==> src/rtl/mem_arb_pkg.sv <==
// mem_arb_pkg: op codes, FSM states and owner encoding shared by the memory arbiter
package mem_arb_pkg;
    localparam logic [2:0] OP_LB = 3'b000;
    localparam logic [2:0] OP_LH = 3'b001;
    localparam logic [2:0] OP_LW = 3'b010;
    localparam logic [2:0] OP_SB = 3'b100;
    localparam logic [2:0] OP_SH = 3'b101;
    localparam logic [2:0] OP_SW = 3'b110;

    localparam logic OWN_CORE = 1'b0;
    localparam logic OWN_DMA  = 1'b1;

    typedef enum logic {ISSUE, RESP} state_t;

    function automatic logic [2:0] load_op(input logic [2:0] op);
        return (op[1:0] == 2'b11) ? OP_LW : op;
    endfunction
endpackage

==> src/rtl/mem_arbiter_rr_arb2.sv <==
// rr_arb2: two-way round-robin arbiter; ptr=0 favours requester 0 on contention
module rr_arb2 (
    input  logic       clk,
    input  logic       rst,
    input  logic [1:0] req,
    input  logic       advance,
    output logic [1:0] gnt
);
    logic ptr;

    always_comb begin
        gnt[0] = req[0] && (!req[1] || !ptr);
        gnt[1] = req[1] && (!req[0] || ptr);
    end

    always_ff @(posedge clk or posedge rst) begin
        if (rst)
            ptr <= 1'b0;
        else if (advance)
            ptr <= gnt[0];
    end
endmodule

==> src/rtl/mem_arbiter.sv <==
// mem_arbiter: round-robin core/DMA arbiter sequencing single-cycle stores and two-cycle loads
module mem_arbiter
    import mem_arb_pkg::*;
#(
    parameter int AW = 11,
    parameter int DW = 32
) (
    input  logic          clk,
    input  logic          rst,
    input  logic          c_req,
    input  logic [2:0]    c_op,
    input  logic [AW-1:0] c_addr,
    input  logic [DW-1:0] c_wdata,
    output logic          c_gnt,
    output logic          c_rvalid,
    output logic [DW-1:0] c_rdata,
    input  logic          d_req,
    input  logic [2:0]    d_op,
    input  logic [AW-1:0] d_addr,
    input  logic [DW-1:0] d_wdata,
    output logic          d_gnt,
    output logic          d_rvalid,
    output logic [DW-1:0] d_rdata,
    output logic          m_stall,
    output logic [2:0]    m_op,
    output logic [AW-1:0] m_addr,
    output logic [DW-1:0] m_wdata,
    input  logic [DW-1:0] m_rdata
);
    state_t        state, state_nx;
    logic          own;
    logic [2:0]    lop;
    logic [AW-1:0] laddr;
    logic [1:0]    req, gnt;
    logic          any;
    logic [2:0]    wop;
    logic [AW-1:0] waddr;
    logic [DW-1:0] wdata;

    // rst masks requests so no grant escapes while reset is held
    assign req = (state == ISSUE && !rst) ? {d_req, c_req} : 2'b00;

    rr_arb2 u_arb (
        .clk    (clk),
        .rst    (rst),
        .req    (req),
        .advance(any),
        .gnt    (gnt)
    );

    always_comb begin
        any      = |gnt;
        wop      = gnt[1] ? d_op    : c_op;
        waddr    = gnt[1] ? d_addr  : c_addr;
        wdata    = gnt[1] ? d_wdata : c_wdata;
        c_gnt    = gnt[0];
        d_gnt    = gnt[1];
        c_rvalid = state == RESP && own == OWN_CORE;
        d_rvalid = state == RESP && own == OWN_DMA;
        c_rdata  = m_rdata;
        d_rdata  = m_rdata;
        m_stall  = !any;
        m_op     = (state == RESP) ? lop   : (any ? wop   : 3'b000);
        m_addr   = (state == RESP) ? laddr : (any ? waddr : '0);
        m_wdata  = any ? wdata : '0;
        state_nx = (any && !wop[2]) ? RESP : ISSUE;
    end

    always_ff @(posedge clk or posedge rst) begin
        if (rst)
            state <= ISSUE;
        else
            state <= state_nx;
    end

    // memory formats read data from op/addr in the response cycle, so hold them
    always_ff @(posedge clk or posedge rst) begin
        if (rst) begin
            own   <= OWN_CORE;
            lop   <= OP_LB;
            laddr <= '0;
        end else if (state_nx == RESP) begin
            own   <= gnt[1] ? OWN_DMA : OWN_CORE;
            lop   <= load_op(wop);
            laddr <= waddr;
        end
    end
endmodule

==> config.mk <==
export PLATFORM = ihp-sg13g2
export DESIGN_NAME = mem_arbiter
export DESIGN_NICKNAME = d
export VERILOG_FILES = /design/src/rtl/mem_arb_pkg.sv /design/src/rtl/mem_arbiter_rr_arb2.sv /design/src/rtl/mem_arbiter.sv
export SDC_FILE = /design/constraint.sdc
export NUM_CORES = 1
export LEC_CHECK = 0
export BUFFER_PORTS_ARGS = -buffer_cell sg13g2_buf_4
export CORE_UTILIZATION = 36
export DETAILED_ROUTE_END_ITERATION = 12
export PLACE_DENSITY = 0.83
export SYNTH_ARGS = -nofsm -noshare
export SYNTH_HDL_FRONTEND = slang
export SYNTH_SLANG_ARGS = --single-unit
==> constraint.sdc <==
create_clock -name clk -period 1.84 [get_ports clk]
set_input_delay 0.184 -clock clk [delete_from_list [all_inputs] [get_ports clk]]
set_output_delay 0.184 -clock clk [all_outputs]
set_load 0.005 [all_outputs]
Word-level counts from Yosys, hierarchy flattened
Index checks and enable logic that the tools add are counted.
{"block": "totals", "register_bits": 17, "output_inout_bits": 115, "inputBits": 128}
{"block": "op_classes", "eq_ne": 1, "mux": 12, "reduce_logical": 15, "bitwise_logic": 2}
{"cell": "two-way mux 32 bit", "n": 2}
{"cell": "two-way mux 11 bit", "n": 3}
{"cell": "two-way mux 3 bit", "n": 4}
{"cell": "logical AND 1 bit", "n": 6}
{"cell": "logical NOT 1 bit", "n": 6}
{"cell": "equality test 2 bit (second input constant)", "n": 1}
{"cell": "logical OR 1 bit", "n": 2}
{"cell": "two-way mux 1 bit", "n": 2}
{"cell": "two-way mux 2 bit", "n": 1}
{"cell": "NOT 1 bit", "n": 2}
{"cell": "OR reduction 2 bit", "n": 1}

Longest topological paths before layout
Gate-level depths: netlist of run 1.
{"block": "logic_depth", "ltp_word": 10, "ltp_mapped": 9, "ltp_nobuf": 6}

By module
Synthesis of run 1 repeated with hierarchy kept, for this count alone.
{"block": "unflattened", "cells_unflattened": 256, "hier_area_um2": 3131.8}
{"mod": "mem_arbiter", "cells_each": 247, "n_inst": 1, "seq_area_each_um2": 783.8, "area_each_um2": 3015.6}
{"mod": "rr_arb2", "cells_each": 9, "n_inst": 1, "seq_area_each_um2": 49.0, "area_each_um2": 116.1}

Least setup slack after synthesis of run 1
No wires, ideal clock.
{"block": "synth_path", "path_kind": "reg2reg", "start": "register state", "end": "register laddr[10]", "path_slack_ps": 568, "path_stages_with_launch": 10, "t_required_ps": 1718, "t_arrival_ps": 1150, "cell_sequence": "dfrbpq_1 buf_8 nor2_2 nand3_1 buf_8 inv_4 mux2_2 nor2_2 buf_8 mux2_1"}
{"block": "synth_via", "elab_chain_cells": 10, "elab_cells_between_ends": 15, "classes_between": "mux (4); bitwise (1); reduce/logical (10)"}
{"element": "from (decl)", "line": "mem_arbiter.sv:30", "source": "state_t state, state_nx;"}
{"element": "from (signal assigned)", "line": "mem_arbiter.sv:73", "source": "state <= state_nx;"}
{"element": "NOT 1 bit (*)", "line": "mem_arbiter.sv:41", "source": "assign req = (state == ISSUE && !rst) ? {d_req, c_req} : 2'b00;"}
{"element": "logical AND 1 bit (*)", "line": "mem_arbiter.sv:41"}
{"element": "two-way mux 2 bit (*)", "line": "mem_arbiter.sv:41"}
{"element": "logical NOT 1 bit", "line": "mem_arbiter_rr_arb2.sv:13", "source": "gnt[1] = req[1] && (!req[0] || ptr);"}
{"element": "logical OR 1 bit", "line": "mem_arbiter_rr_arb2.sv:13"}
{"element": "logical AND 1 bit", "line": "mem_arbiter_rr_arb2.sv:13"}
{"element": "two-way mux 3 bit", "line": "mem_arbiter.sv:53", "source": "wop = gnt[1] ? d_op : c_op;"}
{"element": "logical NOT 1 bit", "line": "mem_arbiter.sv:66", "source": "state_nx = (any && !wop[2]) ? RESP : ISSUE;"}
{"element": "logical AND 1 bit (*)", "line": "mem_arbiter.sv:66"}
{"element": "two-way mux 1 bit (*)", "line": "mem_arbiter.sv:66"}
{"element": "via state_nx", "line": "mem_arbiter.sv:30"}
{"element": "to (signal assigned)", "line": "mem_arbiter.sv:85", "source": "laddr <= waddr;"}
{"element": "to (decl)", "line": "mem_arbiter.sv:33", "source": "logic [AW-1:0] laddr;"}
Mark *: on every way through the listed nets, which the timed path passes. The rest lies on a longest branch.
A chain may end at the register's enable or synchronous reset.

Worst setup path in the final report of run 1
{"block": "layout_path", "start": "register state", "end": "output port m_addr[1]"}
{"block": "layout_via", "elab_chain_cells": 9, "elab_cells_between_ends": 13, "classes_between": "mux (4); bitwise (1); reduce/logical (8)"}
{"element": "NOT 1 bit", "line": "mem_arbiter.sv:41"}
{"element": "logical AND 1 bit", "line": "mem_arbiter.sv:41"}
{"element": "two-way mux 2 bit", "line": "mem_arbiter.sv:41"}
{"element": "logical NOT 1 bit, on equally long branches", "line": "mem_arbiter_rr_arb2.sv:13, mem_arbiter_rr_arb2.sv:12"}
{"element": "logical OR 1 bit, on equally long branches", "line": "mem_arbiter_rr_arb2.sv:13, mem_arbiter_rr_arb2.sv:12"}
{"element": "logical AND 1 bit, on equally long branches", "line": "mem_arbiter_rr_arb2.sv:13, mem_arbiter_rr_arb2.sv:12"}
{"element": "two-way mux 11 bit or OR reduction 2 bit (tied branches)", "line": "mem_arbiter.sv:54, mem_arbiter.sv:52"}
{"element": "two-way mux 11 bit", "line": "mem_arbiter.sv:64", "source": "m_addr = (state == RESP) ? laddr : (any ? waddr : '0);"}
{"element": "two-way mux 11 bit (*)", "line": "mem_arbiter.sv:64"}
{"element": "to (decl)", "line": "mem_arbiter.sv:26", "source": "output logic [AW-1:0] m_addr,"}
Every way passes the cells marked *; elsewhere a longest branch is shown, timed or not.

==> summary.md, run 1 <==
| Metric | Value |
|---|---|
| Outcome | finished clean |
| Site Rows | 24 |
| Die Wd | around 130 um |
| Stages on worst setup path | 9 |
| Input/output buffers | roughly 150 |
| CP Max Fanout | 8 |
| Final Hold Violating Endpoints | 0 |
| Number of global-route vias before repair | about 2.1k |
| DR WL/cell | between 20 and 30 um |
| Commonest non-fill, non-tap cell in the layout | buf_4 |
| Max-fanout violation count | 0 |
| Pwr Density | roughly 260 nW/um2 |
| Clk slew on worst S/H paths | roughly 0.04 ns |
| Num Clock Sinks | 17 |
| Cts hold-fix bufs | 0 |
| Max VDD drop | 3.375 mV |
| Worst setup EP type | output pin |
| Initial drt markers | 76 |
| CP top delay family | buffers and inverters |
| Detailed Place HPWL | between 8 and 9 mm |
| DRT Wirelength | a little under 10 mm |
| TritonRoute pass-1 iters | 4 |
| Num CTS Buffers | 5 |
| H-Tree Depth | 2 |
| Cell variety after synth | 22 |
| Area Overhead vs Synth | 55.15% |
| Most frequent cells in the layout | 151 x buf_4, 65 x nand2_1, 34 x a21oi_1 |
| Post-DR vias/cell | 5.244 |
| Cell Area, Synth | about 3200 um2 |
| # setup viols final | 0 |
| Share of cells above drive strength 1 | 0.4236 |
| Top-level I/O count | between 200 and 250 |
| P_leak | approximately 260 nW |
| Routed Antenna Nets | 0 |
| Syn Nets | roughly 400 |
| CTS tree | done |
| Die H | 128.8 um |
| Sequential share of the synthesized area | 0.2629 |
| Fin util | 0.5818 |
| FF+latch count, synth | 17 |
| Worst path buffer plus inverter count | 5 |
| R2R Setup Slk | approximately 0.45 ns |
| DRC errors left | 0 |
| Tap cell count | 0 |
| Clock Skews | about 0.0018 ns |
| Yosys Warn Count | 1 |
| First-pass GRT wire length | between 10 and 15 mm |
| Starting density of the core | 0.3750 |
| Largest net degree at the start of global routing | 9 |
| HP Class | in -> reg |
| Clk buf depth | 2 |
| Startpoint Class | register |
| Core area | 8448 um2 |
| Setup TNS | 0 ns |
| WHS | ~0.24 ns |
| Crit-path cells | nor2_2 -> nand3_1 -> inv_4 -> buf_1 -> buf_2 -> mux2_1 -> a22oi_1 -> inv_1 -> buf_4 |
| Max-slew violations | 0 |
| FMAX | between 600 and 700 MHz |
| Mean Syn Cell Area | ~12 um2 |
| Critical path class | reg -> out |
| Period utilization | 0.9015 |
| Ant. Diodes | 0 |
| Slew @ Worst Pin | ~0.24 ns |
| Nets | 500 |
| Clk root buf | buf_4 |
| Worst Hold Depth | 4 |
| Vias | 1956 |
| Gpl congestion | between 0.5 and 0.6 |
| Syn Inst Count | 274 |
| Die area | around 17000 um2 |
| Crit path DAT | ~1.5 ns |
| CP max stage cell | dfrbpq_1 |
| Skew-Pair Late Insertion Delay | between 0.15 and 0.2 ns |
| Worst slew margin | 0.9046 |
| Remaining Overflow, GRT | 0 |
| Max Cap Viol | 0 |
| Min cycle time layout | around 1.7 ns |
| Initial antenna violation count | 0 |
| FF-to-FF path depth | 7 |
| Slowest cell delay on critical path | about 0.23 ns |
| Unrepaired setup endpoints after global routing | false |
| Overall routing resource usage | 0.07969 |
| WP data required | 1.66 ns |
cell usage after synthesis (all sizes together):
library cell	count	share of area
nor2b	3	0.0086
nor2	3	0.0092
nor4	2	0.0069
o21ai	4	0.011
a22oi	14	0.048
a21o	1	0.0040
mux2	26	0.15
nand2	65	0.15
dfrbpq	17	0.26
a21oi	34	0.097
and2	1	0.0029
nand3	1	0.0029
nand2b	1	0.0029
buf	81	0.21
inv	21	0.038
registers in the layout (all words and copies together) (netlist names):
register and flops:
laddr 11, lop 3, u_arb.ptr 1, own 1, state 1
worst register-to-register path: stages, from the launching register on:
cell and delay [ns]:
dfrbpq_1 0.23, nor2_2 0.10, nand3_1 0.17, inv_4 0.08, mux2_2 0.20, nor2_2 0.12, buf_2 0.18, mux2_1 0.19
worst paths after layout:
kind                             start        end
worst min-delay path             c_req  u_arb.ptr
worst min register to register  lop[2]     lop[2]
min in group asynchronous          rst  u_arb.ptr
worst max-delay path             state  m_addr[1]
worst max register to register   state   laddr[1]
max in group asynchronous          rst   laddr[5]
stage by stage:
stage	std cells	total power, mW	setup WS (ns)	area (um2)
after CTS	372	1.269	0.1164	4908
after floorplan	274	0.8458	0.5682	3168
after global routing	373	1.320	0.02835	4915
final	373	1.261	0.1812	4915
after detailed placement	364	1.072	0.3377	4819
after global placement	364	1.058	0.3801	4819
kinds of logic (layout without fill, tap and decap cells):
logic type	count (synthesis)	after routing	synth area share
buffers and inverters	102	201	0.2446
DFF	17	17	0.2629
AOI/OAI and AO/OA	53	53	0.1608
and+or+nand+nor	76	76	0.1822
muxes	26	26	0.1495
where the power goes:
group / switching [mW] / total (mW) / internal (mW)
registers: 0.0327 / 0.639 / 0.606
logic: 0.156 / 0.426 / 0.270
clock network: 0.0913 / 0.196 / 0.105
total: 0.280 / 1.26 / 0.980
timing repair:
item                                    in CTS  in global routing
endpoints found under the setup margin       0                  6
gates resized for setup                      0                  0
hold endpoints to repair                     0                  0
setup buffers                                0                  1
routing by layer:
| layer | GRT usage | up-vias | wire length (um) |
|---|---|---|---|
| Metal5 | 0 | - | 0 |
| Metal4 | 0.002873 | 0 | 142 |
| Metal1 | - | 1036 | - |
| Metal3 | 0.1270 | 38 | 4400 |
| Metal2 | 0.1974 | 882 | 5367 |
area by class of cell:
| class | instances | area, um2 |
|---|---|---|
| Clock inverter | 3 | 16.33 |
| Fill cell | 488 | 3533 |
| Sequential cell | 17 | 832.8 |
| Multi-Input combinational cell | 155 | 1560 |
| Inverter | 21 | 121.6 |
| Timing Repair Buffer | 172 | 2312 |
| Clock buffer | 5 | 72.58 |
Note: power is estimated with default switching activity, not from simulation.
==> inputs of run 2 (changes only) <==
Settings changed: GPL_TIMING_DRIVEN set to 0, SETUP_SLACK_MARGIN set to 0.4.
==> run 2 against run 1 <==
  * Via count up 54%
  * Combinational power up 82%
  * Final cell count up 46%
  * Hold slack gained 0.026 ns
  * Total power rose by 29%
  * Die area did not move
  * Critical endpoint is now m_addr[7]
  * Highest routed layer unchanged
==> summary.md, run 2 (synthesized netlist as in run 1, its figures left out) <==
| Metric | Value |
|---|---|
| # fillers | 180 |
| Die Wd | approximately 130 um |
| Remaining Overflow, GRT | 0 |
| Initial drt markers | between 200 and 300 |
| Core area | 8448 um2 |
| Outcome | finished clean |
| Skew-Pair Late Insertion Delay | 0.19 ns |
| R2R Setup Slk | ~0.31 ns |
| Gpl congestion | between 0.6 and 0.7 |
| Startpoint Class | register |
| DRT Metal2 WL | roughly 9.2 mm |
| Ant. Diodes | 0 |
| Vias | roughly 3.0k |
| DRC errors left | 0 |
| WHS | 0.2621 ns |
| Clk buf depth | 2 |
| HP Class | in -> reg |
| Share of cells above drive strength 1 | 0.5783 |
| Crit path DAT | 1.45 ns |
| CTS tree | done |
| DRT Wirelength | 18.84 mm |
| Min cycle time layout | roughly 1.6 ns |
| WP data required | between 1.5 and 2 ns |
| Cts hold-fix bufs | 0 |
| Leading registers by flop count | laddr x11, lop x3 |
| Max Cap Viol | 0 |
| Site Rows | 24 |
| # setup viols final | 0 |
| Worst setup EP type | output pin |
| H-Tree Depth | 2 |
| Clock Skews | approximately 0.0066 ns |
| Number of global-route vias before repair | roughly 2.8k |
| P_leak | approximately 180 nW |
| Clk slew on worst S/H paths | 0.04 ns |
| Overall routing resource usage | 0.1212 |
| Period utilization | 0.8867 |
| Top-level I/O count | around 240 |
| Largest net degree at the start of global routing | 9 |
| Initial antenna violation count | 0 |
| Starting density of the core | 0.3750 |
| Worst path most repeated cell | buf_8 |
| FMAX | 612.9 MHz |
| TritonRoute pass-1 iters | 4 |
| Input/output buffers | between 200 and 250 |
| Detailed Place HPWL | between 10 and 15 mm |
| Biggest register | laddr |
| Max reg flops | 11 |
| Most frequent cells in the layout | 197 x buf_4, 97 x buf_1, 38 x buf_8 |
| Metal4 WL | approximately 2.1 mm |
| Clk root buf | buf_4 |
| Tap cell count | 0 |
| Fin util | 0.9147 |
| Critical path class | reg -> out |
| Crit-path cells | buf_8 -> nor2_2 -> nand3_1 -> buf_8 -> inv_8 -> buf_16 -> buf_2 -> mux2_1 -> a22oi_1 -> inv_1 -> buf_4 |
| Routed Antenna Nets | 0 |
| Final Hold Violating Endpoints | 0 |
| Num CTS Buffers | 5 |
| Slowest cell delay on critical path | ~0.19 ns |
| Pwr Density | ~210 nW/um2 |
| Worst slew margin | 0.9107 |
| Max VDD drop | approximately 1.9 mV |
| Top layer in use | Metal4 |
| Max-slew violations | 0 |
| Area Overhead vs Synth | 143.9% |
| Worst path buffer plus inverter count | 7 |
| Nets | 670 |
| Metal3 WL post-DR | between 7 and 8 mm |
| DR WL/cell | around 35 um |
| Die area | around 17000 um2 |
| Die H | roughly 130 um |
| Slew @ Worst Pin | 0.2238 ns |
| Setup TNS | 0 ns |
| Commonest non-fill, non-tap cell in the layout | buf_4 |
| Max-fanout violation count | 0 |
| First-pass GRT wire length | about 21 mm |
| Post-DR vias/cell | roughly 5.6 |
| CP Max Fanout | 3 |
| CP max stage cell | dfrbpq_1 |
| CP top delay family | buffers and inverters |
| Unrepaired setup endpoints after global routing | true |
| Num Clock Sinks | 17 |
[run 2: layout make-up]
| class | instances | area [um2] | area share |
|---|---|---|---|
| inverters | 21 | 128.8 | 0.01667 |
| multi-input cells | 155 | 1827 | 0.2364 |
| repair buffers | 261 | 3983 | 0.5154 |
| clock buffers | 5 | 72.58 | 0.009392 |
| clock inverters | 3 | 16.33 | 0.002113 |
| plain buffers | 81 | 867.3 | 0.1122 |
| flip-flops and latches | 17 | 832.8 | 0.1078 |
[run 2: through the flow]
step	power [mW]	setup slack, ns	cells	instance area [um2]
6_report	1.624	0.2085	543	7728
5_1_grt	1.686	0.1226	543	7728
4_1_cts	1.499	0.3784	535	7212
2_1_floorplan	0.8458	0.5682	274	3168
3_5_place_dp	1.205	0.1783	502	6347
3_3_place_gp	1.178	0.4568	484	6216
[run 2: routing by layer]
layer,track usage,up-vias
Metal5,0,-
Metal4,0.005745,0
Metal3,0.1894,208
Metal2,0.3036,1433
Metal1,-,1381
[run 2: where the power goes]
group / internal, mW / switching, mW
Combinational: 0.490 / 0.285
Clock: 0.105 / 0.102
Sequential: 0.606 / 0.0363
[run 2: tightest hold or removal path: cells and delay by family]
kind	cells	cell delay, ns
AO/OA/AOI/OAI	2	0.13
buffers and inverters	1	0.07
[run 2: final timing paths]
kind | cells past startpoint | start | endpoint
worst max register to register | 11 | state | laddr[4]
worst min register to register | 1 | lop[2] | lop[2]
min in group asynchronous | 3 | rst | lop[2]
max in group asynchronous | 4 | rst | laddr[6]
worst min-delay path | 3 | c_op[2] | own
worst max-delay path | 11 | state | m_addr[7]
[run 2: what timing repair did]
item / CTS / global route
setup endpoints to repair: 54 / 58
gates resized for setup: 92 / 62
pin swaps: 24 / 39
setup buffers: 25 / 8
==> inputs of run 3 (changes only) <==
Settings changed: REMOVE_ABC_BUFFERS set to 1.
==> run 3 against run 2 <==
  * Sequential share of layout area grew 2.4 points
  * Wire length shrank 19%
  * Clock skew shrank 0.0041 ns
  * Global-route usage shrank 1.3 points
  * Final cell count shrank 24%
  * First-iteration DRC count shrank 38%
  * Clock power shrank 7%
  * Non-clock buffer count shrank 132
  * Sequential power shrank 0.8%
  * Fmax grew 6.4%
  * Cell area shrank 18%
  * Count of clock-buffer cells in the layout is the same
  * Critical path type unchanged
  * Largest cell class unchanged
  * Largest power group is now registers
==> summary.md, run 3 (synthesized netlist as in run 1, its figures left out) <==
| Metric | Value |
|---|---|
| Outcome | finished clean |
| Unrepaired setup endpoints after global routing | true |
| Die H | 128.8 um |
| Gpl congestion | approximately 0.64 |
| R2r startpoint | state |
| Slew @ Worst Pin | between 0.2 and 0.25 ns |
| Routed Antenna Nets | 0 |
| Detailed Place HPWL | 10.97 mm |
| Max-slew violations | 0 |
| Most frequent cells in the layout | 132 x buf_4, 36 x buf_1, 35 x nand2_1 |
| Input/output buffers | around 150 |
| Core area | ~8400 um2 |
| CP max stage cell | dfrbpq_2 |
| Min cycle time layout | 1.533 ns |
| Remaining Overflow, GRT | 0 |
| Num CTS Buffers | 5 |
| Overall routing resource usage | 0.1082 |
| Clock Skews | ~0.0025 ns |
| Final Hold Violating Endpoints | 0 |
| # setup viols final | 0 |
| Crit path DAT | roughly 1.4 ns |
| Site Rows | 24 |
| Crit path launch | state |
| HP Class | in -> reg |
| Largest net degree at the start of global routing | 9 |
| Skew-Pair Late Insertion Delay | 0.18 ns |
| Initial drt markers | around 160 |
| Cts hold-fix bufs | 0 |
| H-Tree Depth | 2 |
| Clk root buf | buf_4 |
| Post-DR vias/cell | roughly 6 |
| DR WL/cell | around 37 um |
| Tap cell count | 0 |
| P_leak | ~230 nW |
| First-pass GRT wire length | 18.54 mm |
| Max-fanout violation count | 0 |
| DRC errors left | 0 |
| Clk slew on worst S/H paths | ~0.040 ns |
| R2R Setup Slk | between 0.3 and 0.4 ns |
| CTS tree | done |
| Vias | between 2k and 2.5k |
| Ant. Diodes | 0 |
| FMAX | roughly 650 MHz |
| Num Clock Sinks | 17 |
| Post-DP Area | 4837 um2 |
| Clk buf depth | 2 |
| Placed cell count | 367 |
| Initial antenna violation count | 0 |
| TritonRoute pass-1 iters | 4 |
| Final Cell Area | 6329 um2 |
| Leading registers by flop count | laddr x11, lop x3 |
| Worst path most repeated cell | buf_16 |
| Period utilization | 0.8332 |
| Slowest cell delay on critical path | approximately 0.19 ns |
| Die area | around 17000 um2 |
| Max VDD drop | 1.806 mV |
| Commonest non-fill, non-tap cell in the layout | buf_4 |
| Non-filler instance count after layout | 411 |
| Worst slew margin | 0.9089 |
| CP endpoint | m_wdata[17] |
| Setup TNS | 0 ns |
| Startpoint Class | register |
| Starting density of the core | 0.3750 |
| Critical path class | reg -> out |
| Crit-path cells | nor2_2 -> nand3_1 -> buf_2 -> buf_8 -> buf_16 -> inv_8 -> buf_16 -> buf_16 -> buf_1 -> buf_8 -> nand2_1 -> a21oi_1 -> buf_4 |
| WP data required | between 1.5 and 2 ns |
| Biggest register | laddr |
| Share of cells above drive strength 1 | 0.6010 |
| Number of global-route vias before repair | 2420 |
| Max reg flops | 11 |
| Area Overhead vs Synth | 99.77% |
| Max Cap Viol | 0 |
| Worst R2R End | laddr[5] |
| Worst setup EP type | output pin |
| Pwr Density | roughly 230 nW/um2 |
| Top-level I/O count | around 240 |
| FF-to-FF path depth | 13 |
| CP Max Fanout | 7 |
| DRT Wirelength | ~15 mm |
| Die Wd | 128.8 um |
| Nets | roughly 540 |
| Fin util | 0.7491 |
## run 3: routing by layer
metal   GRT usage  vias to the layer above  wire (um)
Metal4  0.0002873                       51        537
Metal3     0.1930                      120       7335
Metal5    0.03282                        -       1080
Metal2     0.2022                     1123       6318
Metal1          -                     1115          -
## run 3: worst min path at each step
| stage | from | to | slack, ns | depth (start not counted) |
|---|---|---|---|---|
| after floorplan | lop[2] | lop[2] | 0.26 | 1 |
| after global placement | lop[2] | lop[2] | 0.27 | 1 |
| after detailed placement | lop[2] | lop[2] | 0.27 | 1 |
| after CTS | c_op[2] | own | 0.22 | 3 |
| after global routing | c_op[2] | own | 0.22 | 3 |
| final | c_op[2] | own | 0.23 | 3 |
## run 3: through the flow
stage / total power [mW] / setup slack [ns] / hold slack (ns)
6_report: 1.461 / 0.3070 / 0.2280
4_1_cts: 1.393 / 0.3124 / 0.2242
5_1_grt: 1.519 / 0.2311 / 0.2240
3_3_place_gp: 1.046 / -1.397 / 0.2669
2_1_floorplan: 0.7963 / -0.5539 / 0.2579
3_5_place_dp: 1.072 / -0.5839 / 0.2744
## run 3: cell type report
type / count / area (um2)
repair buffers: 210 / 3438
fillers: 333 / 2119
multi-input cells: 155 / 1836
flip-flops and latches: 17 / 836.4
inverters: 21 / 128.8
clock buffers: 5 / 72.58
clock inverters: 3 / 16.33
## run 3: worst max-delay path, delay by kind of cell (launching register included)
kind | cells | cell delay [ns]
buffers and inverters | 9 | 0.67
and+or+nand+nor | 3 | 0.20
DFF | 1 | 0.19
AOI/OAI and AO/OA | 1 | 0.08
## run 3: power by group
part	internal, mW	switching, mW
Clock	0.105	0.0880
Combinational	0.404	0.228
Sequential	0.608	0.0297
## run 3: repair_timing
| item | 4_1_cts | 5_1_grt |
|---|---|---|
| endpoints found under the hold margin | 0 | 0 |
| gates cloned | 0 | 0 |
| setup buffers | 20 | 16 |
| pin swaps | 30 | 34 |
| setup endpoints to repair | 63 | 60 |
| resized for setup | 117 | 38 |
